==> src/rtl/dlatch_driver_if.sv <==
// rtl/dlatch_driver_if.sv - request handshake and latch-bank lines for dlatch_driver
interface dlatch_driver_if #(
  parameter int W = 1
);
  logic         in_valid;
  logic         in_ready;
  logic [W-1:0] in_data;
  logic [W-1:0] D;
  logic         E;
  logic [W-1:0] Q;
  logic [W-1:0] nQ;
  logic         done;
  logic [W-1:0] err_mask;
  logic [7:0]   err_cnt;

  // master: requester plus latch bank; slave: the driver itself
  modport master (
    output in_valid, in_data, Q, nQ,
    input  in_ready, D, E, done, err_mask, err_cnt
  );

  modport slave (
    input  in_valid, in_data, Q, nQ,
    output in_ready, D, E, done, err_mask, err_cnt
  );
endinterface

==> src/rtl/dlatch_driver.sv <==
// rtl/dlatch_driver.sv - timed setup/pulse/hold write sequencer for a D-latch bank with readback check
module dlatch_driver #(
  parameter int W         = 1,
  parameter int SETUP_CYC = 2,
  parameter int PULSE_CYC = 2,
  parameter int HOLD_CYC  = 1
) (
  input  logic           clk,
  input  logic           rst,
  dlatch_driver_if.slave bus
);

  typedef enum logic [2:0] {
    IDLE,
    SETUP,
    PULSE,
    HOLD,
    CHECK
  } state_t;

  localparam logic [3:0] SETUP_LD = 4'(SETUP_CYC - 1);
  localparam logic [3:0] PULSE_LD = 4'(PULSE_CYC - 1);
  localparam logic [3:0] HOLD_LD  = 4'(HOLD_CYC - 1);

  state_t       state, state_nx;
  logic [3:0]   cnt, cnt_nx;
  logic [W-1:0] d_q, d_nx;
  logic         e_q, e_nx;
  logic         done_q, done_nx;
  logic [W-1:0] mask_q, mask_nx;
  logic [7:0]   err_cnt_q, err_cnt_nx;

  always_ff @(posedge clk or posedge rst) begin
    if (rst) begin
      state     <= IDLE;
      cnt       <= 4'd0;
      d_q       <= '0;
      e_q       <= 1'b0;
      done_q    <= 1'b0;
      mask_q    <= '0;
      err_cnt_q <= 8'd0;
    end else begin
      state     <= state_nx;
      cnt       <= cnt_nx;
      d_q       <= d_nx;
      e_q       <= e_nx;
      done_q    <= done_nx;
      mask_q    <= mask_nx;
      err_cnt_q <= err_cnt_nx;
    end
  end

  // E is computed one state ahead so the strobe leaves a flop, never a decoder
  always_comb begin
    state_nx   = state;
    cnt_nx     = (cnt == 4'd0) ? 4'd0 : cnt - 4'd1;
    d_nx       = d_q;
    e_nx       = 1'b0;
    done_nx    = 1'b0;
    mask_nx    = mask_q;
    err_cnt_nx = err_cnt_q;
    case (state)
      IDLE: begin
        if (bus.in_valid) begin
          d_nx     = bus.in_data;
          state_nx = SETUP;
          cnt_nx   = SETUP_LD;
        end
      end
      SETUP: begin
        if (cnt == 4'd0) begin
          state_nx = PULSE;
          cnt_nx   = PULSE_LD;
          e_nx     = 1'b1;
        end
      end
      PULSE: begin
        if (cnt == 4'd0) begin
          state_nx = HOLD;
          cnt_nx   = HOLD_LD;
        end else begin
          e_nx = 1'b1;
        end
      end
      HOLD: begin
        if (cnt == 4'd0) begin
          state_nx = CHECK;
          cnt_nx   = 4'd0;
        end
      end
      CHECK: begin
        // a bit fails if it stored the wrong value or its outputs are not complementary
        mask_nx  = (bus.Q ^ d_q) | ~(bus.Q ^ bus.nQ);
        done_nx  = 1'b1;
        state_nx = IDLE;
        if ((|mask_nx) && (err_cnt_q != 8'hFF)) begin
          err_cnt_nx = err_cnt_q + 8'd1;
        end
      end
      default: begin
        state_nx = IDLE;
      end
    endcase
  end

  assign bus.in_ready = (state == IDLE);
  assign bus.D        = d_q;
  assign bus.E        = e_q;
  assign bus.done     = done_q;
  assign bus.err_mask = mask_q;
  assign bus.err_cnt  = err_cnt_q;

endmodule
==> src/flat_wrapper.sv <==
// flat-port wrapper written by rule: the top's interface ports become plain ports
module dlatch_driver_flat 
#(
  parameter int W         = 1,
  parameter int SETUP_CYC = 2,
  parameter int PULSE_CYC = 2,
  parameter int HOLD_CYC  = 1
)
  (clk, rst, bus_in_valid, bus_in_data, bus_Q, bus_nQ, bus_in_ready, bus_D, bus_E, bus_done, bus_err_mask, bus_err_cnt);
  dlatch_driver_if #(.W(W)) bus_i ();
  input  logic clk;
  input  logic rst;
  input wire logic [$bits(bus_i.in_valid)-1:0] bus_in_valid;
  input wire logic [$bits(bus_i.in_data)-1:0] bus_in_data;
  input wire logic [$bits(bus_i.Q)-1:0] bus_Q;
  input wire logic [$bits(bus_i.nQ)-1:0] bus_nQ;
  output wire logic [$bits(bus_i.in_ready)-1:0] bus_in_ready;
  output wire logic [$bits(bus_i.D)-1:0] bus_D;
  output wire logic [$bits(bus_i.E)-1:0] bus_E;
  output wire logic [$bits(bus_i.done)-1:0] bus_done;
  output wire logic [$bits(bus_i.err_mask)-1:0] bus_err_mask;
  output wire logic [$bits(bus_i.err_cnt)-1:0] bus_err_cnt;
  assign bus_i.in_valid = bus_in_valid;
  assign bus_i.in_data = bus_in_data;
  assign bus_i.Q = bus_Q;
  assign bus_i.nQ = bus_nQ;
  assign bus_in_ready = bus_i.in_ready;
  assign bus_D = bus_i.D;
  assign bus_E = bus_i.E;
  assign bus_done = bus_i.done;
  assign bus_err_mask = bus_i.err_mask;
  assign bus_err_cnt = bus_i.err_cnt;
  dlatch_driver #(.W(W), .SETUP_CYC(SETUP_CYC), .PULSE_CYC(PULSE_CYC), .HOLD_CYC(HOLD_CYC)) u_core (.clk(clk), .rst(rst), .bus(bus_i));
endmodule
==> config.mk <==
export PLATFORM = asap7
export DESIGN_NAME = dlatch_driver_flat
export DESIGN_NICKNAME = d
export VERILOG_FILES = /design/src/rtl/dlatch_driver_if.sv /design/src/rtl/dlatch_driver.sv /design/src/flat_wrapper.sv
export SDC_FILE = /design/constraint.sdc
export NUM_CORES = 1
export LEC_CHECK = 0
export BUFFER_PORTS_ARGS = -buffer_cell BUFx2_ASAP7_75t_R
export CAP_MARGIN = 20
export CELL_PAD_IN_SITES_DETAIL_PLACEMENT = 0
export CELL_PAD_IN_SITES_GLOBAL_PLACEMENT = 1
export CORE_MARGIN = 1.2
export CORE_UTILIZATION = 40
export CORNER = TC
export CTS_CLUSTER_DIAMETER = 10
export DETAILED_ROUTE_END_ITERATION = 8
export PLACE_DENSITY_LB_ADDON = 0.1
export SLEW_MARGIN = 10
export SYNTH_ARGS = -nofsm -noshare
export SYNTH_HDL_FRONTEND = slang
export SYNTH_SLANG_ARGS = --single-unit
==> constraint.sdc <==
# times in ps, capacitances in fF
create_clock -name clk -period 300 [get_ports clk]
set_clock_uncertainty 5 [all_clocks]
set_input_delay 60 -clock clk [delete_from_list [all_inputs] [get_ports clk]]
set_output_delay 60 -clock clk [all_outputs]
set_load 2 [all_outputs]
==> asap7_excerpts/config.mk <==
# Some lines of asap7/config.mk
# The design's config.mk overrides what is set with ?=.
export DONT_USE_CELLS          = *x1p*_ASAP7* *xp*_ASAP7*
export DONT_USE_CELLS          += SDF* ICG*
export PLACE_DENSITY ?= 0.60
export MIN_ROUTING_LAYER       ?= M2
export MIN_CLK_ROUTING_LAYER   ?= M4
export MAX_ROUTING_LAYER       ?= M7
==> asap7_excerpts/tech.lef <==
# Some lines of asap7/lef/asap7_tech_1x_201209.lef
LAYER M2
  TYPE ROUTING ;
  DIRECTION HORIZONTAL ;
  WIDTH 0.018 ;
  PITCH 0.045 0.036 ;
END M2
LAYER M3
  TYPE ROUTING ;
  DIRECTION VERTICAL ;
  PITCH 0.036 ;
  WIDTH 0.018 ;
END M3
LAYER M4
  TYPE ROUTING ;
  DIRECTION HORIZONTAL ;
  PITCH 0.048 ;
  WIDTH 0.024 ;
END M4
LAYER M5
  TYPE ROUTING ;
  DIRECTION VERTICAL ;
  PITCH 0.048 ;
  WIDTH 0.024 ;
END M5
LAYER M6
  TYPE ROUTING ;
  DIRECTION HORIZONTAL ;
  PITCH 0.064 ;
  WIDTH 0.032 ;
END M6
LAYER M7
  TYPE ROUTING ;
  DIRECTION VERTICAL ;
  PITCH 0.064 ;
  WIDTH 0.032 ;
  TYPE ROUTING ;
  DIRECTION VERTICAL ;
END M7
# Some lines of asap7/lef/asap7sc7p5t_28_R_1x_220121a.lef
SITE asap7sc7p5t
  CLASS CORE ;
  SIZE 0.054 BY 0.270 ;
END asap7sc7p5t
==> asap7_excerpts/setRC.tcl <==
# Some lines of asap7/setRC.tcl
# kohm/um and fF/um, for estimates until the routed wires are extracted.
set_layer_rc -layer M2 -resistance 4.62311E-02 -capacitance 1.84542E-01
set_layer_rc -layer M3 -resistance 3.63251E-02 -capacitance 1.53955E-01
set_layer_rc -layer M4 -resistance 2.03083E-02 -capacitance 1.89434E-01
set_layer_rc -layer M5 -resistance 1.93005E-02 -capacitance 1.71593E-01
set_layer_rc -layer M6 -resistance 1.18619E-02 -capacitance 1.76146E-01
set_layer_rc -layer M7 -resistance 1.25311E-02 -capacitance 1.47030E-01
set_wire_rc -signal -resistance 3.23151E-02 -capacitance 1.73323E-01
set_wire_rc -clock -resistance 5.13971E-02 -capacitance 1.44549E-01
==> asap7_excerpts/cells.lib <==
/* Parts of the Liberty data used for synthesis and timing (excerpt, values as in the source).
   Cells: for some kinds of gate, the type with the most total area after synthesis of the first
   run. It also covers part of the worst setup path after synthesis of the first run. Some of that
   path's arcs have their delay table, in full. Further tables are examples, with their first few
   index points only. All files have the units and conditions of the first. Everything else is left
   out. */
/* asap7/lib/NLDM/asap7sc7p5t_INVBUF_RVT_TT_nldm_220122.lib.gz */
library (asap7sc7p5t_INVBUF_RVT_TT_nldm_211120) {
  delay_model : table_lookup;
  capacitive_load_unit (1,ff);
  leakage_power_unit : "1pW";
  time_unit : "1ps";
  voltage_unit : "1V";
  nom_temperature : 25;
  nom_voltage : 0.7;
  operating_conditions (PVT_0P7V_25C) {
    process : 1;
    temperature : 25;
    voltage : 0.7;
  }
  lu_table_template (delay_template_7x7_x1) {
    variable_1 : input_net_transition;
    variable_2 : total_output_net_capacitance;
  }
  cell (BUFx3_ASAP7_75t_R) {
    area : 0.08748;
    pin (Y) {
      direction : output;
      function : "A";
      max_capacitance : 92.16;
      timing () {
        related_pin : "A";
        timing_sense : positive_unate;
        timing_type : combinational;
        cell_rise (delay_template_7x7_x1) {
          index_1 ("5, 10, 20, 40, 80, 160, 320");
          index_2 ("1.44, 2.88, 5.76, 11.52, 23.04, 46.08, 92.16");
          values ( \
            "15.3359, 17.743, 21.9643, 29.8402, 45.2127, 75.7325, 136.685", \
            "17.108, 19.5031, 23.7218, 31.6066, 46.9681, 77.5072, 138.462", \
            "20.3993, 22.7706, 26.961, 34.7612, 50.1283, 80.6707, 141.619", \
            "25.6271, 28.069, 32.3295, 40.228, 55.5787, 85.9752, 146.954", \
            "32.6833, 35.2581, 39.5581, 47.4627, 62.842, 93.3083, 154.336", \
            "41.9449, 44.8229, 49.3642, 57.2867, 72.6131, 103.187, 164.469", \
            "53.6869, 56.99, 62.0785, 70.2437, 85.4655, 115.86, 176.886" \
          );
        }
      }
    }
    pin (A) {
      direction : input;
      capacitance : 0.62959;
    }
  }
  cell (INVx1_ASAP7_75t_R) {
    area : 0.04374;
    leakage_power () {
      value : 51.1588;
    }
    pin (Y) {
      direction : output;
      function : "!A";
      max_capacitance : 46.08;
      timing () {
        related_pin : "A";
        timing_sense : negative_unate;
        timing_type : combinational;
        cell_rise (delay_template_7x7_x1) {
          index_1 ("5, 10, 20, 40, 80, 160, 320");
          index_2 ("0.72, 1.44, 2.88, 5.76, 11.52, 23.04, 46.08");
          values ( \
            "6.90715, 9.84125, 15.5755, 26.9756, 49.6911, 95.0852, 185.841", \
            "8.69936, 11.6159, 17.3129, 28.738, 51.4415, 96.774, 187.526", \
            "11.5932, 15.2686, 21.1646, 32.4575, 55.0418, 100.506, 191.151", \
            "15.6899, 20.6986, 28.2361, 39.9619, 62.513, 107.798, 198.791", \
            "21.0838, 28.1233, 38.7407, 54.3196, 77.9532, 123.03, 213.516", \
            "28.5652, 38.3047, 53.061, 74.7708, 106.1, 154.007, 243.749", \
            "38.8422, 52.0426, 72.259, 102.852, 146.785, 210.057, 305.864" \
          );
        }
      }
    }
    pin (A) {
      direction : input;
      capacitance : 0.619928;
    }
  }
}
/* asap7/lib/NLDM/asap7sc7p5t_SEQ_RVT_TT_nldm_220123.lib */
library (asap7sc7p5t_SEQ_RVT_TT_nldm_220123) {
  power_lut_template (passive_power_template_7x1) {
    variable_1 : input_transition_time;
  }
  cell (DFFASRHQNx1_ASAP7_75t_R) {
    area : 0.37908;
    leakage_power () {
      value : 288.555;
    }
    pin (QN) {
      direction : output;
      function : "IQN";
      max_capacitance : 46.08;
    }
    pin (CLK) {
      direction : input;
      capacitance : 0.462899;
      internal_power () {
        when : "(!D * !RESETN * !SETN * !QN)";
        rise_power (passive_power_template_7x1) {
          index_1 ("5, 10, 20");
          values ( \
            "0.267014, 0.264108, 0.259228" \
          );
        }
      }
    }
    pin (D) {
      direction : input;
      capacitance : 0.561679;
    }
    pin (RESETN) {
      direction : input;
      capacitance : 0.73979;
    }
    pin (SETN) {
      direction : input;
      capacitance : 1.07945;
    }
    ff (IQN,IQNN) {
      clear : "!SETN";
      clocked_on : "CLK";
      next_state : "!D";
      preset : "!RESETN";
    }
  }
}
/* asap7/lib/NLDM/asap7sc7p5t_SIMPLE_RVT_TT_nldm_211120.lib.gz */
library (asap7sc7p5t_SIMPLE_RVT_TT_nldm_211120) {
  lu_table_template (delay_template_7x7_x1) {
    variable_1 : input_net_transition;
    variable_2 : total_output_net_capacitance;
  }
  cell (AND3x1_ASAP7_75t_R) {
    area : 0.08748;
    leakage_power () {
      value : 100.76;
    }
    pin (Y) {
      direction : output;
      function : "(A * B * C)";
      max_capacitance : 46.08;
    }
    pin (A) {
      direction : input;
      capacitance : 0.589755;
    }
    pin (B) {
      direction : input;
      capacitance : 0.553015;
    }
    pin (C) {
      direction : input;
      capacitance : 0.55229;
    }
  }
  cell (AND5x1_ASAP7_75t_R) {
    area : 0.11664;
    pin (Y) {
      direction : output;
      function : "(A * B * C * D * E)";
      max_capacitance : 368.64;
      timing () {
        related_pin : "D";
        timing_sense : positive_unate;
        timing_type : combinational;
        cell_rise (delay_template_7x7_x1) {
          index_1 ("5, 10, 20, 40, 80, 160, 320");
          index_2 ("5.76, 11.52, 23.04, 46.08, 92.16, 184.32, 368.64");
          values ( \
            "60.1439, 83.6733, 129.345, 220.196, 401.77, 764.843, 1490.64", \
            "61.2407, 84.7712, 130.431, 221.31, 402.872, 765.945, 1491.74", \
            "63.0427, 86.5839, 132.24, 223.112, 404.687, 767.761, 1493.56", \
            "66.12, 89.6583, 135.326, 226.178, 407.766, 770.841, 1496.64", \
            "71.088, 94.7693, 140.462, 231.333, 412.904, 775.839, 1501.78", \
            "78.4799, 102.29, 148.416, 239.296, 420.842, 783.883, 1509.74", \
            "88.631, 112.76, 159.073, 249.875, 431.57, 794.397, 1520.23" \
          );
        }
      }
    }
    pin (A) {
      direction : input;
      capacitance : 0.515454;
    }
    pin (B) {
      direction : input;
      capacitance : 0.467662;
    }
    pin (C) {
      direction : input;
      capacitance : 0.466734;
    }
    pin (D) {
      direction : input;
      capacitance : 0.468173;
    }
    pin (E) {
      direction : input;
      capacitance : 0.505024;
    }
  }
}
Word-level counts from Yosys, hierarchy flattened
Cells that the tools add are included.
{ "word_totals": {"reg_bits": 19, "word_cells": 43, "out_inout_bits": 13, "input_bits": 6} }
{ "op_classes": {"eq_ne": 9, "n_mux": 14, "n_bitwise": 4, "reduce_logical": 7, "addsub": 2} }
{ "ops": {"columns": ["cell", "n"], "rows": [
  ["two-way mux 4 bit", 4],
  ["two-way mux 3 bit", 4],
  ["one-hot mux 3 bit (4 select lines)", 1],
  ["one-hot mux 4 bit (3 select lines)", 1],
  ["adder 8 x 1 -> 8 bit, second input constant", 1],
  ["!= test 8 bit, second input constant", 1],
  ["equality test 3 x 2 -> 1 bit, second input constant", 2],
  ["!= test 2 x 1 -> 1 bit, second input constant", 3],
  ["zero test 4 bit", 1],
  ["AND reduction 2 bit", 2],
  ["AND reduction 4 bit", 1],
  ["subtractor 4 x 1 -> 4 bit, second input constant", 1],
  ["equality test 3 x 1 -> 1 bit, second input constant", 1],
  ["equality test 3 bit, second input constant", 1],
  ["zero test 3 bit", 1],
  ["two-way mux 1 bit", 3],
  ["!= test 2 bit, second input constant", 1],
  ["one-hot mux 1 bit (2 select lines)", 1],
  ["OR reduction 2 bit", 1],
  ["bitwise XOR 1 bit", 2],
  ["logical AND 1 bit", 1],
  ["inverter 1 bit", 1],
  ["OR 1 bit", 1]
]} }

Depth between registers and ports, before layout
Gate-level depths: netlist of the first run.
{ "logic_depth": {"ltp_word": 5, "mapped_depth": 6, "ltp_nobuf": 5} }

Least setup slack after synthesis of the first run
Ideal clock, no wire load.
{ "synth_timing": {"kind": "flip-flop to flip-flop", "from": "register u_core.state[2]", "to": "register u_core.err_cnt_q[3], in the netlist u_core.bus.err_cnt[3]", "setup_ps": 28.3, "setup_slack_ps": 27.7, "arrival_ps": 239.0, "path_buffers": 1, "required_ps": 266.7, "period_less_slack_ps": 272.3, "path_stages_with_launch": 7, "cell_sequence": "DFFASRHQNx1 > INVx1 > AND3x1 > BUFx3 > AND3x4 > AND5x1 > XNOR2x1"} }
{ "synth_via": {"elab_chain_len": 2} }
{ "synth_rtl": {"columns": ["item", "line_no", "source"], "rows": [
  ["start: declaration", "dlatch_driver.sv:25", "state_t state, state_nx;"],
  ["start signal: assignment", "dlatch_driver.sv:43", "state <= state_nx;"],
  ["equality test 3 bit", "dlatch_driver.sv:62", "case (state)"],
  ["AND reduction 2 bit (no line)", null, null],
  ["end signal: assignment", "dlatch_driver.sv:49", "err_cnt_q <= err_cnt_nx;"],
  ["end: declaration", "dlatch_driver.sv:31", "logic [7:0] err_cnt_q, err_cnt_nx;"]
]} }
No other way between the ends.
A chain may end at the register's enable or synchronous reset.

Worst setup path after layout of the first run
{ "layout_timing": {"from": "register u_core.err_cnt_q[2], in the netlist u_core.bus.err_cnt[2]", "to": "register u_core.err_cnt_q[1], in the netlist u_core.bus.err_cnt[1]"} }
{ "layout_via": {"elab_chain_len": 3} }
{ "layout_rtl": {"columns": ["item", "line_no", "source"], "rows": [
  ["!= test 8 bit", "dlatch_driver.sv:96", "if ((|mask_nx) && (err_cnt_q != 8'hFF)) begin"],
  ["logical AND 1 bit", "dlatch_driver.sv:96", null],
  ["AND reduction 2 bit (no line)", null, null]
]} }
No other way between the ends.

Use of the excerpt's cells after synthesis of the first run
{ "synth_cell_usage": {"columns": ["cell", "n", "total_area_um2"], "rows": [
  ["DFFASRHQNx1", 19, 7.203],
  ["INVx1", 21, 0.919],
  ["AND3x1", 10, 0.875],
  ["AND5x1", 2, 0.233],
  ["BUFx3", 2, 0.175],
  ["other types (17)", 41, 4.432],
  ["total", 95, 13.836]
]} }

Slew, load and delay along the worst setup path after synthesis of the first run
Ideal clock, no wire load.
{ "synth_path_start": {"kind": "flip-flop to flip-flop", "launch_clock_arrival_ps": 0.0} }
{ "synth_arcs": {"columns": ["cell", "pins", "edges", "input_slew_ps", "load_fF", "arc_delay_ps", "out_arrival_ps"], "rows": [
  ["DFFASRHQNx1", "CLK -> QN", "rise -> fall", 0.0, 3.18, 66.9, 66.9],
  ["INVx1", "A -> Y", "fall -> rise", 40.1, 1.52, 21.1, 88.0],
  ["AND3x1", "C -> Y", "rise -> rise", 24.1, 0.63, 26.2, 114.2],
  ["BUFx3", "A -> Y", "rise -> rise", 12.9, 3.80, 21.8, 135.9],
  ["AND3x4", "A -> Y", "rise -> rise", 15.5, 3.18, 28.8, 164.8],
  ["AND5x1", "D -> Y", "rise -> rise", 15.2, 2.64, 49.4, 214.2],
  ["XNOR2x1", "B -> Y", "rise -> rise", 33.1, 0.56, 24.8, 239.0]
]} }
{ "synth_path_end": {"arrival_ps": 239.0, "required_ps": 266.7, "setup_slack_ps": 27.7} }

==> impl_summary.md, run 1 <==
Status
The flow ran to the end, and the final reports show no timing, DRC or antenna violations.

Synthesis
The area share of fa/ha/maj cells after synthesis is 0%. The cell area after synthesis is 13.8 um^2. The leading area contributor after synthesis is DFFASRHQNx1. The number of synthesized register bits is 19. The mean instance size in the synthesized netlist is 0.146 um^2.

For this run, the number of Yosys warnings is 1. Synthesis instantiated 22 different standard cells from the library. The fraction of registers with async set/reset is between 90% and 100%.

Sorting the synthesized cells by how often they occur yields INVx1, DFFASRHQNx1, AND3x1, OR3x1. The synthesized netlist devotes 10.4% of its cell area to compound gates. After synthesis, the largest area contributor takes up about 52% of total cell area. The proportion of synthesized chip area in sequential cells is 52.1%. The area fraction in and, or, nand and nor cells after synthesis is approximately 23%. The commonest register cell after synthesis is DFFASRHQNx1. Counting every instance in the synthesized netlist gives 95. The largest family of logic cells by synthesized area is simple AND/OR/NAND/NOR gates. By instance count, the leading cell after synthesis is INVx1. By area the synthesized netlist is led by DFFASRHQNx1, INVx1, AND3x1, OR3x1, XNOR2x2. Summing the areas of all xor and xnor instances in the mapped netlist gives 5.90% of the synthesized area.

Setup path
At the worst endpoint, the arrival time is 302 ps. The critical path goes through OR3x1 -> OR3x1 -> OR4x2 -> AND3x1 -> XNOR2x2. The termination of the worst setup path is u_core.bus.err_cnt[1].

The number of cells on the worst reg-to-reg path is 5. STA classifies the critical path endpoint as a register. The worst setup path is launched from a register. The maximum fanout along the worst path is 4. The setup check on the worst reg-to-reg path leaves a slack of 26 ps. The startpoint identified for the worst register-to-register timing path is u_core.bus.err_cnt[2]. The cell that appears most often on the critical path is OR3x1. The slowest stage of the critical path belongs to the cell DFFASRHQNx1. At the worst endpoint, the required time is 328 ps. The critical path is of the register to register type.

The largest incremental delay on the critical path is 74 ps. The endpoint of the worst-slack reg-to-reg timing path is u_core.bus.err_cnt[1]. The launching element of the worst setup path is u_core.bus.err_cnt[2].

GRT
Entering global routing, the biggest net connects 20 pins. The number of global-route vias before repair is 873. For this run the aggregate overflow at the end of global routing stands at 0.

The global router's overall resource usage is 4.07%. The first global-routing pass estimated 356 um of wire.

CTS
The tree is rooted in a BUFx2. The number of clock buffers added by TritonCTS is 3. CTS built an H-tree with a depth of 1.

Once the clock tree was built, the setup fixing pass inserted 0 buffers. The clock-pin slew reported for the worst setup and hold paths after clock tree synthesis is 31 ps. The CTS tree is built. The total number of clock tree sinks is 19. Gates resized during post-CTS repair numbered 0. The cts-stage hold buffer count is 0.

Clock latency on the worst-skew pair, taken at its later pin, is 45 ps. The clock passes through at most 2 buffers.

STA
The total negative setup slack is 0 ps. The worst path uses 91.5% of the clock period. The setup-violating endpoint count in the final report is 0. The slew at the pin closest to its max-slew limit is 154 ps. The timing-limited maximum frequency is between 3000 and 4000 MHz. Headroom to the max-slew limit came out at between 50% and 60%. The final period demand of the worst path is about 270 ps.

Setup repair after global routing left no endpoint under its margin. The number of failing hold endpoints at the final stage was 0. The final count of pins violating max slew came to 0.

Power
The peak supply drop is a little over 8000 uV. The clock network power share is 10.8%. The net switching fraction of the power is 37.8%.

Dividing total power by cell area gives a power density of 18,900 nW/um^2. The sequential cell fraction of total power is 38.2%. Per report_power, the combinational group accounts for 51.0% of the total. The reported leakage power is 0.0117 uW. The switching power is 124 uW. The internal portion of the total power is 205 uW.

Routing
The post-detailed-route wirelength per cell is 1.15 um. In this run the remaining antenna-violating nets after routing total 0. The DRC violation count after routing is 0. The first-pass iteration count of the detailed router is 2. Summed over all layers, the routed wires come to 203 um.

The number of vias per cell after detailed routing is 5.12. The first routing iteration left 2 violations. The total number of vias is between 900 and 1,000.

Finish
Excluding fillers, the count of instances in the completed layout stands at around 180. The post-route netlist has 28.9% of its cells at a drive strength greater than 1. The number of antenna diodes in the final layout is 0. The layout net count is 142. The fill cell instance count of the final layout is 204. The area growth from synthesis to layout is 26.2%.

Die
The y dimension of the die is 8.28 um. The floorplan step defined a die boundary enclosing 68.6 um^2. The number of top-level pins is 19.

The width of the chip is 8.28 um. The core region is 33.1 um^2. The initialized floorplan defines 21 standard-cell rows.

The initial core utilization is 41.8%.

Placed design
After legalization and detailed placement, the total HPWL measured between 150 and 200 um. After detailed placement, the design holds a cell count of 173. At the end of routability-driven placement, the weighted congestion stood at about 0.46. In this run the tool buffered the top-level ports with 18 buffer cells.

Flow run
The max capacitance violation total is 0.

Worst hold path
The class of the tightest hold or removal check is primary input to register.
kinds of logic after synthesis:
logic type      count (synthesis)
compound gates                 13
xor+xnor                        5
buf+inv                        24
flops                          19
other cells                     1
simple gates                   33
power by group through the flow:
stage               Combinational (uW)  Clock (uW)  Sequential [uW]
floorplan                          136           0              127
global placement                   169           0              128
detailed placement                 170           0              128
CTS                                170        36.5              126
global route                       179        38.9              128
finish                             168        35.7              126
per-stage QoR:
step	util, %	total power, uW	hold slack (ps)	worst slack [ps]	instance area, um^2
floorplan	-	264	50.1	27.7	14.6
global placement	51.9	297	52.4	28.6	17.2
detailed placement	51.9	298	52.3	26.2	17.2
CTS	52.8	332	32.2	26.1	17.5
global route	52.8	346	32.1	17.3	17.5
finish	52.8	329	32.7	25.6	17.5
cell usage in the layout (no fill, tap or decap):
cell and instances:
AOI211x1 1, NOR2x1 2, AND5x1 2, NAND2x1 3, TIEHIx1 19, AO21x1 3
OR4x2 1, INVx1 21, BUFx3 3, BUFx2 22, AND3x1 10, XNOR2x1 1
OA21x2 3, XNOR2x2 4, AND3x4 1, OR3x1 8, NAND3x1 1, DFFASRHQNx1 19
AOI21x1 4, AND2x2 3, OR2x2 2, OAI21x1 2
layer usage:
| layer | part of all wire, % | routed length, um | GRT usage [%] | up-vias |
|---|---|---|---|---|
| M7 | 0 | 0 | 0 | - |
| M6 | 0 | 0 | 0 | 0 |
| M5 | 7.9 | 16 | 2.45 | 0 |
| M4 | 6.4 | 13 | 1.33 | 16 |
| M3 | 46 | 93 | 7.66 | 34 |
| M2 | 39 | 79 | 8.63 | 495 |
| M1 | - | - | - | 361 |
registers in the layout, summed over array words and instances, names as in the netlist:
signal,cells
u_core.bus.err_cnt,8
u_core.cnt,4
u_core.bus.done,1
u_core.bus.err_mask,1
u_core.bus.E,1
u_core.bus.D,1
u_core.state,3
how the worst min path moves through the flow:
stage                   startpoint                   to  slack, ps  cells past startpoint
6_report              bus_in_valid        u_core.cnt[1]         33                      3
5_1_grt               bus_in_valid        u_core.cnt[1]         32                      3
4_1_cts               bus_in_valid        u_core.cnt[1]         32                      3
3_5_place_dp   u_core.bus.err_mask  u_core.bus.err_mask         52                      1
3_3_place_gp   u_core.bus.err_mask  u_core.bus.err_mask         52                      1
2_1_floorplan  u_core.bus.err_mask  u_core.bus.err_mask         50                      1
worst max-delay path: cells and delay by family, from the launching register on:
kind | cells | cell delay (ps)
simple gates | 4 | 152
xor+xnor | 1 | 30
flops | 1 | 74
layout make-up:
| class | instances | area (um^2) | area share [%] |
|---|---|---|---|
| Sequential cell | 19 | 7.20 | 41.2 |
| Inverter | 21 | 0.919 | 5.26 |
| Tie cell | 19 | 0.831 | 4.76 |
| Tap cell | 42 | 1.22 | 7.01 |
| Multi-Input combinational cell | 51 | 5.42 | 31.1 |
| Timing Repair Buffer | 21 | 1.57 | 9.02 |
| Clock buffer | 4 | 0.292 | 1.67 |
(Power assumes the default switching activity.)
==> run 2, diff against run 1 <==
Settings changed: ABC_AREA from default to 1, BUFFER_PORTS_ARGS -buffer_cell BUFx2_ASAP7_75t_R to -buffer_cell BUFx4_ASAP7_75t_R.
==> impl_summary.md, run 2 <==
Synthesis
The number of synthesized register bits came to 19 (unchanged). The post-synthesis cell count is 122 (+28%). The count of yosys warnings during synthesis came to 1 (unchanged).

The top-area cell type share of the netlist area is 41.8% (-10 points). The leading area contributor after synthesis is DFFASRHQNx1. Sorting the synthesized cells by how often they occur yields INVx1, DFFASRHQNx1, NOR2x1, OAI21x1, NAND2x1.

The cell area after synthesis is 17.2 um^2 (+24%). The most common cell in the synthesized netlist is INVx1. The fraction of registers with async set/reset is 100% (unchanged).

The number of unique standard cell types used by synthesis is 24 (+9.1%). The commonest register cell after synthesis is DFFASRHQNx1. The proportion of synthesized chip area in sequential cells is 41.8% (-10 points). Yosys attributes the largest share of cell area to DFFASRHQNx1, OAI21x1, NOR2x1, INVx1, XOR2x2. The mean instance size in the synthesized netlist is 0.141 um^2 (-3.1%).

STA
The setup-violating endpoint count in the final report came to 0 (unchanged). The final period demand of the worst path came to 284 ps (+9.42 ps). The number of failing hold endpoints at the final stage is 0 (unchanged). The period utilization is 94.6% (+3.1 points).

The total negative setup slack came to 0 ps (unchanged). The slew at the pin closest to its max-slew limit is 158 ps (+3.94 ps). The timing-limited maximum frequency is 3520 MHz (-3.3%). Setup repair after global routing left no endpoint under its margin. The worst hold slack after final layout is 32.9 ps (+0.115 ps). The final count of pins violating max slew came to 0 (unchanged).

The relative slew slack came to 50.7% (-1.2 points).

Setup path
The kind of launch point of the worst setup path is a register. The launching element of the worst setup path is u_core.state[1]. STA classifies the critical path endpoint as an output port. The worst setup slack for register-to-register paths was 53 ps (+27 ps). In this run the critical register-to-register path is captured at u_core.bus.err_cnt[6]. The signal on the critical path passes through NAND2x1 -> INVx1 -> BUFx4. The critical path's top delay family is flip-flops. The worst reg-to-reg path cell count was 6 (+1). The largest incremental delay on the critical path was 92 ps (+18 ps). The maximum fanout along the worst path was 6 (+2).

The number of buffers and inverters on the critical path is 2 (+2). The data arrival at the endpoint of the critical path is 219 ps (-83 ps). The data required time at the worst endpoint is 235 ps (-93 ps). By startpoint and endpoint, the worst setup path is classified as register to output port.

The startpoint of the lowest-slack register-to-register path is u_core.bus.err_cnt[0]. Among all stages on the critical path, the largest delay is contributed by DFFASRHQNx1.

Status
The run finished with clean final reports.

Routing
The M3 wire length was 138 um (+48%). The first-pass iteration count of the detailed router is 2 (unchanged). The DRC violation count after routing is 0 (unchanged). The initial detailed-routing violation count is 18 (+16). The length of routed wiring on M2 came to 101 um (+28%). The post-detailed-route wirelength per cell came to 1.29 um (+13%).

The total number of vias came to 1,084 (+20%). The sum of M4 wire segment lengths after detailed routing was 15 um (+15%). The total wire length after detailed routing is 269 um (+33%). The number of vias per cell after detailed routing is 5.21 (+1.8%). The count of antenna-violating nets left after detailed routing is 0 (unchanged).

Placed design
The detailed placer's ending HPWL came to 223 um (+31%). The final estimated routing congestion in global placement is 0.487 (+6.7%). The number of instances in the placed design is 202 (+17%). The number of input and output port buffers inserted is 18 (unchanged).

Die
The initial core utilization came to 42.8% (+0.95 points). The width of the chip is 8.96 um (+8.2%). The area of the core came to 40.2 um^2 (+22%).

The die outline area is 80.3 um^2 (+17%). The number of top-level pins is 19 (unchanged). The standard-cell row count is 23 (+9.5%). The y dimension of the die is 8.96 um (+8.2%).

CTS
The clock-pin slew reported for the worst setup and hold paths after clock tree synthesis is 32 ps (about the same). The number of post-CTS setup repair buffers is 2 (+2). The root buffer cell chosen for the clock tree is BUFx2. The TritonCTS buffer count came to 3 (unchanged). The buffer levels on the longest clock path is 2 (unchanged).

The number of gates given a new drive strength after cts was 0 (unchanged). The CTS tree is built. The total number of clock tree sinks was 19 (unchanged).

The total number of H-tree levels came to 1 (unchanged). The latest clock arrival within the worst-skew pair is 47 ps (+2 ps). The cts-stage hold buffer count is 0 (unchanged).

GRT
The overflow left after global routing was 0 (unchanged). The wire length of the first global-routing pass is 478 um (+34%). The largest net degree at the start of global routing was 20 (unchanged). The global router's overall resource usage is 4.74% (+0.67 points). The number of global-route vias before repair was 1,091 (+25%).

Finish
The count of non-filler cells in the finished layout is 208 (+18%). The number of antenna repair diodes is 0 (unchanged). The flip-flop count of the largest register after layout was 8 (unchanged). Leaving out fill and tap cells, the most frequent cell in the layout is INVx1. Compared with the post-synthesis result, the final layout area differs by 24.8%. In the layout the commonest cells are INVx1, DFFASRHQNx1, TIEHIx1, BUFx4, NOR2x1. The fraction of final layout cells with drive strength greater than 1 is 27.2% (-1.7 points). The layout net count was 169 (+19%).

Power
The overall power after layout is 378 uW (+15%). The total power divided by cell area is 17,600 nW/um^2 (-6.8%). The peak supply drop is 4160 uV (-49%). The reported leakage power came to 0.0147 uW (+26%).

Flow run
The max capacitance violation total was 0 (unchanged).

Worst hold path
The class of the tightest hold or removal check is primary input to register. The hold path endpoint is u_core.bus.D. The number of cells on the worst hold path is 3 (unchanged). The worst hold path begins at bus_in_data.
-- run 2: changes by cell type after synthesis, moves of 3 or more --
cell     delta
XNOR2x2     -4
OR3x1       -8
XOR2x2      +6
AND3x1      -6
NOR2x2      +4
OAI21x1    +10
NOR2x1     +11
AOI21x1     +3
NAND2x1     +5
-- run 2: worst max-delay path by stage --
stage	endpoint	slack [ps]	cells after the start
after global routing	bus_in_ready	5	3
after detailed placement	bus_in_ready	51	4
after global placement	bus_in_ready	52	4
after floorplan	u_core.bus.err_cnt[5]	70	6
after CTS	bus_in_ready	15	3
final	bus_in_ready	16	3
-- run 2: cell type report --
cell class              count  area [um^2]
fillers                   225         18.7
multi-input cells          75         8.53
flip-flops and latches     19         7.20
repair buffers             20         2.01
well taps                  46         1.34
inverters                  25         1.15
tie cells                  19        0.831
clock buffers               4        0.423
-- run 2: worst min-delay path: cells and delay by family --
family	cells	cell delay, ps
AO/OA/AOI/OAI	1	8
AND/OR/NAND/NOR	1	13
buffers and inverters	1	22
-- run 2: metrics by stage --
stage,utilization [%],instance area (um^2),setup slack [ps]
floorplan,-,18.0,70.4
global placement,51.9,20.9,52.0
detailed placement,51.9,20.9,50.9
CTS,53.4,21.5,14.9
global route,53.4,21.5,4.89
finish,53.4,21.5,16.2
-- run 2: cells by family after synthesis --
group                  count (synthesis)  synth area share, %
other                                  1                0.254
XOR/XNOR                               7                 6.60
AND/OR/NAND/NOR                       42                 25.6
AO/OA/AOI/OAI                         26                 17.4
buffers and inverters                 27                 8.38
flip-flops                            19                 41.8
-- run 2: where the power goes --
group          switching (uW)  total [uW]  internal [uW]  leakage [uW]
Sequential               24.1         119           95.2       0.00304
Clock                    24.2        48.5           24.3      0.000512
Combinational             117         210           92.6        0.0112
-- run 2: per-layer routing --
| layer | global-route usage, % | vias to the layer above | share of wire, % |
|---|---|---|---|
| M1 | - | 435 | - |
| M3 | 9.96 | 42 | 51 |
| M4 | 1.36 | 16 | 5.6 |
| M6 | 0 | 0 | 0 |
| M5 | 2.23 | 0 | 5.2 |
| M2 | 9.54 | 591 | 38 |
| M7 | 0 | - | 0 |
==> run 3, diff against run 2 <==
Settings changed: ABC_AREA 1 to default.
==> impl_summary.md, run 3 (same netlist as run 1, synthesis figures left out) <==
Placed design
The final estimated routing congestion in global placement is 0.451 (-7.4%). The detailed placer's ending HPWL is 179 um (-20%). The placement-stage cell area is 17.7 um^2 (-15%). The number of input and output port buffers inserted is 18 (unchanged).

STA
The final period demand of the worst path was 276 ps (-7.40 ps). The setup-violating endpoint count in the final report came to 0 (unchanged). The worst hold slack after final layout is 37.6 ps (+4.72 ps). The final count of pins violating max slew is 0 (unchanged). The timing-limited maximum frequency came to 3620 MHz (+2.7%). The total negative setup slack is 0 ps (unchanged). The period utilization came to 92.1% (-2.5 points).

The number of failing hold endpoints at the final stage came to 0 (unchanged). Setup repair after global routing left no endpoint under its margin. The slew at the pin closest to its max-slew limit was 157 ps (-1.23 ps). The relative slew slack is 51.0% (+0.39 points).

Finish
The final design area excluding fillers was 18.0 um^2 (-16%). The number of antenna repair diodes is 0 (unchanged). The core utilization of the finished layout was 54.4% (+1.0 points). The library cell used most frequently in the layout, excluding fill and tap cells, is INVx1.

The flip-flop count of the largest register after layout is 8 (unchanged). The layout net count is 142 (-16%). From synthesis to final layout, the design area changed by 30.0%.

The fraction of final layout cells with drive strength greater than 1 is 28.9% (+1.7 points). The library cells used most frequently in the layout, excluding fill and tap cells, are INVx1, DFFASRHQNx1, TIEHIx1, BUFx4, AND3x1.

Setup path
The data required time at the worst endpoint is 328 ps (+93 ps). The maximum fanout along the worst path is 4 (-2). The termination of the worst setup path is u_core.bus.err_cnt[1]. The kind of launch point of the worst setup path is a register. The endpoint of the worst-slack reg-to-reg timing path is u_core.bus.err_cnt[1]. The worst reg-to-reg path cell count was 5 (-1). The nature of the critical path endpoint is a register.

In this run the critical register-to-register path is launched from u_core.bus.err_cnt[2]. The data arrival at the endpoint of the critical path is 304 ps (+86 ps). The critical path class is register to register.

The worst setup slack for register-to-register paths was 24 ps (-29 ps). The launching element of the worst setup path is u_core.bus.err_cnt[2].

Routing
The first-pass iteration count of the detailed router is 2 (unchanged). The DRC violation count after routing is 0 (unchanged). The number of vias per cell after detailed routing is 5.20 (-0.26%). The count of antenna-violating nets left after detailed routing is 0 (unchanged). The post-detailed-route wirelength per cell is 1.21 um (-6.1%). The total number of vias is 920 (-15%). The initial detailed-routing violation count is 13 (-5). The total wire length after detailed routing came to 215 um (-20%).

Power
The peak supply drop is 8060 uV (+94%). The total power divided by cell area is 19,000 nW/um^2 (+8.2%). The reported leakage power came to 0.0130 uW (-12%).

GRT
The largest net degree at the start of global routing is 20 (unchanged). The number of global-route vias before repair was 872 (-20%). The wire length of the first global-routing pass is 365 um (-24%). The global router's overall resource usage is 4.21% (-0.53 points). The overflow left after global routing came to 0 (unchanged).

Flow run
The max capacitance violation total is 0 (unchanged).

Die
The area of the core is 33.1 um^2 (-18%). The standard-cell row count came to 21 (-8.7%). The number of top-level pins is 19 (unchanged). The die outline area is 68.6 um^2 (-15%). The initial core utilization is 41.8% (-0.95 points). The y dimension of the die came to 8.28 um (-7.6%). The width of the chip is 8.28 um (-7.6%).

CTS
The buffer levels on the longest clock path is 2 (unchanged). The number of gates given a new drive strength after cts is 0 (unchanged). The total number of H-tree levels came to 1 (unchanged).

The number of post-CTS setup repair buffers is 0 (-2). The total number of clock tree sinks is 19 (unchanged). The TritonCTS buffer count was 3 (unchanged).

The tree is rooted in a BUFx2. The CTS tree is built. The cts-stage hold buffer count is 0 (unchanged). The clock-pin slew reported for the worst setup and hold paths after clock tree synthesis is 32 ps (about the same). The latest clock arrival within the worst-skew pair is 45 ps (-2 ps).

Worst hold path
The min-delay analysis places its worst path in the category primary input to register.

Status
The flow ran to the end, and the final reports show no timing, DRC or antenna violations.
[run 3: cell count changes in the layout (fill, tap and decap cells not counted), moves of 3 or more]
| cell | before | now |
|---|---|---|
| XNOR2x2 | 0 | 4 |
| NOR2x2 | 4 | 0 |
| XOR2x2 | 6 | 0 |
| AND3x1 | 4 | 10 |
| OR3x1 | 0 | 8 |
| NAND2x1 | 8 | 3 |
| NOR2x1 | 13 | 2 |
| AOI21x1 | 7 | 4 |
| OAI21x1 | 12 | 2 |
[run 3: worst min-delay path by stage]
| stage | from | endpoint | cells after the start |
|---|---|---|---|
| after floorplan | u_core.bus.err_mask | u_core.bus.err_mask | 1 |
| after detailed placement | u_core.bus.err_mask | u_core.bus.err_mask | 1 |
| final | bus_in_valid | u_core.cnt[1] | 3 |
| after global routing | bus_in_valid | u_core.cnt[1] | 3 |
| after CTS | bus_in_valid | u_core.cnt[1] | 3 |
| after global placement | u_core.bus.err_mask | u_core.bus.err_mask | 1 |
[run 3: metal layers]
metal / wire length (um) / vias up / track usage, %
M6: 0 / 0 / 0
M5: 16 / 0 / 2.45
M3: 104 / 43 / 8.41
M4: 14 / 15 / 1.27
M2: 79 / 501 / 8.58
M1: - / 361 / -
M7: 0 / - / 0
[run 3: area by class of cell]
class | instances | area [um^2]
clock buffers | 4 | 0.292
fillers | 202 | 15.1
inverters | 21 | 0.919
multi-input cells | 51 | 5.42
flip-flops and latches | 19 | 7.20
well taps | 42 | 1.22
tie cells | 19 | 0.831
repair buffers | 21 | 2.10
[run 3: report_power, final]
part	internal, uW	total (uW)	switching [uW]
Combinational	98.0	180	81.8
Clock	13.6	36.1	22.4
Sequential	105	126	21.5
[run 3: critical path, stage by stage, from the launching register on]
cell and delay, ps:
DFFASRHQNx1 75, OR3x1 37, OR3x1 36, OR4x2 54
AND3x1 26, XNOR2x2 30
[run 3: per-stage QoR]
step	cells	power, uW	worst slack (ps)
detailed placement	173	311	24.8
finish	177	342	23.6
global placement	173	309	28.5
CTS	177	346	24.1
global route	177	359	16.8
floorplan	113	264	27.7
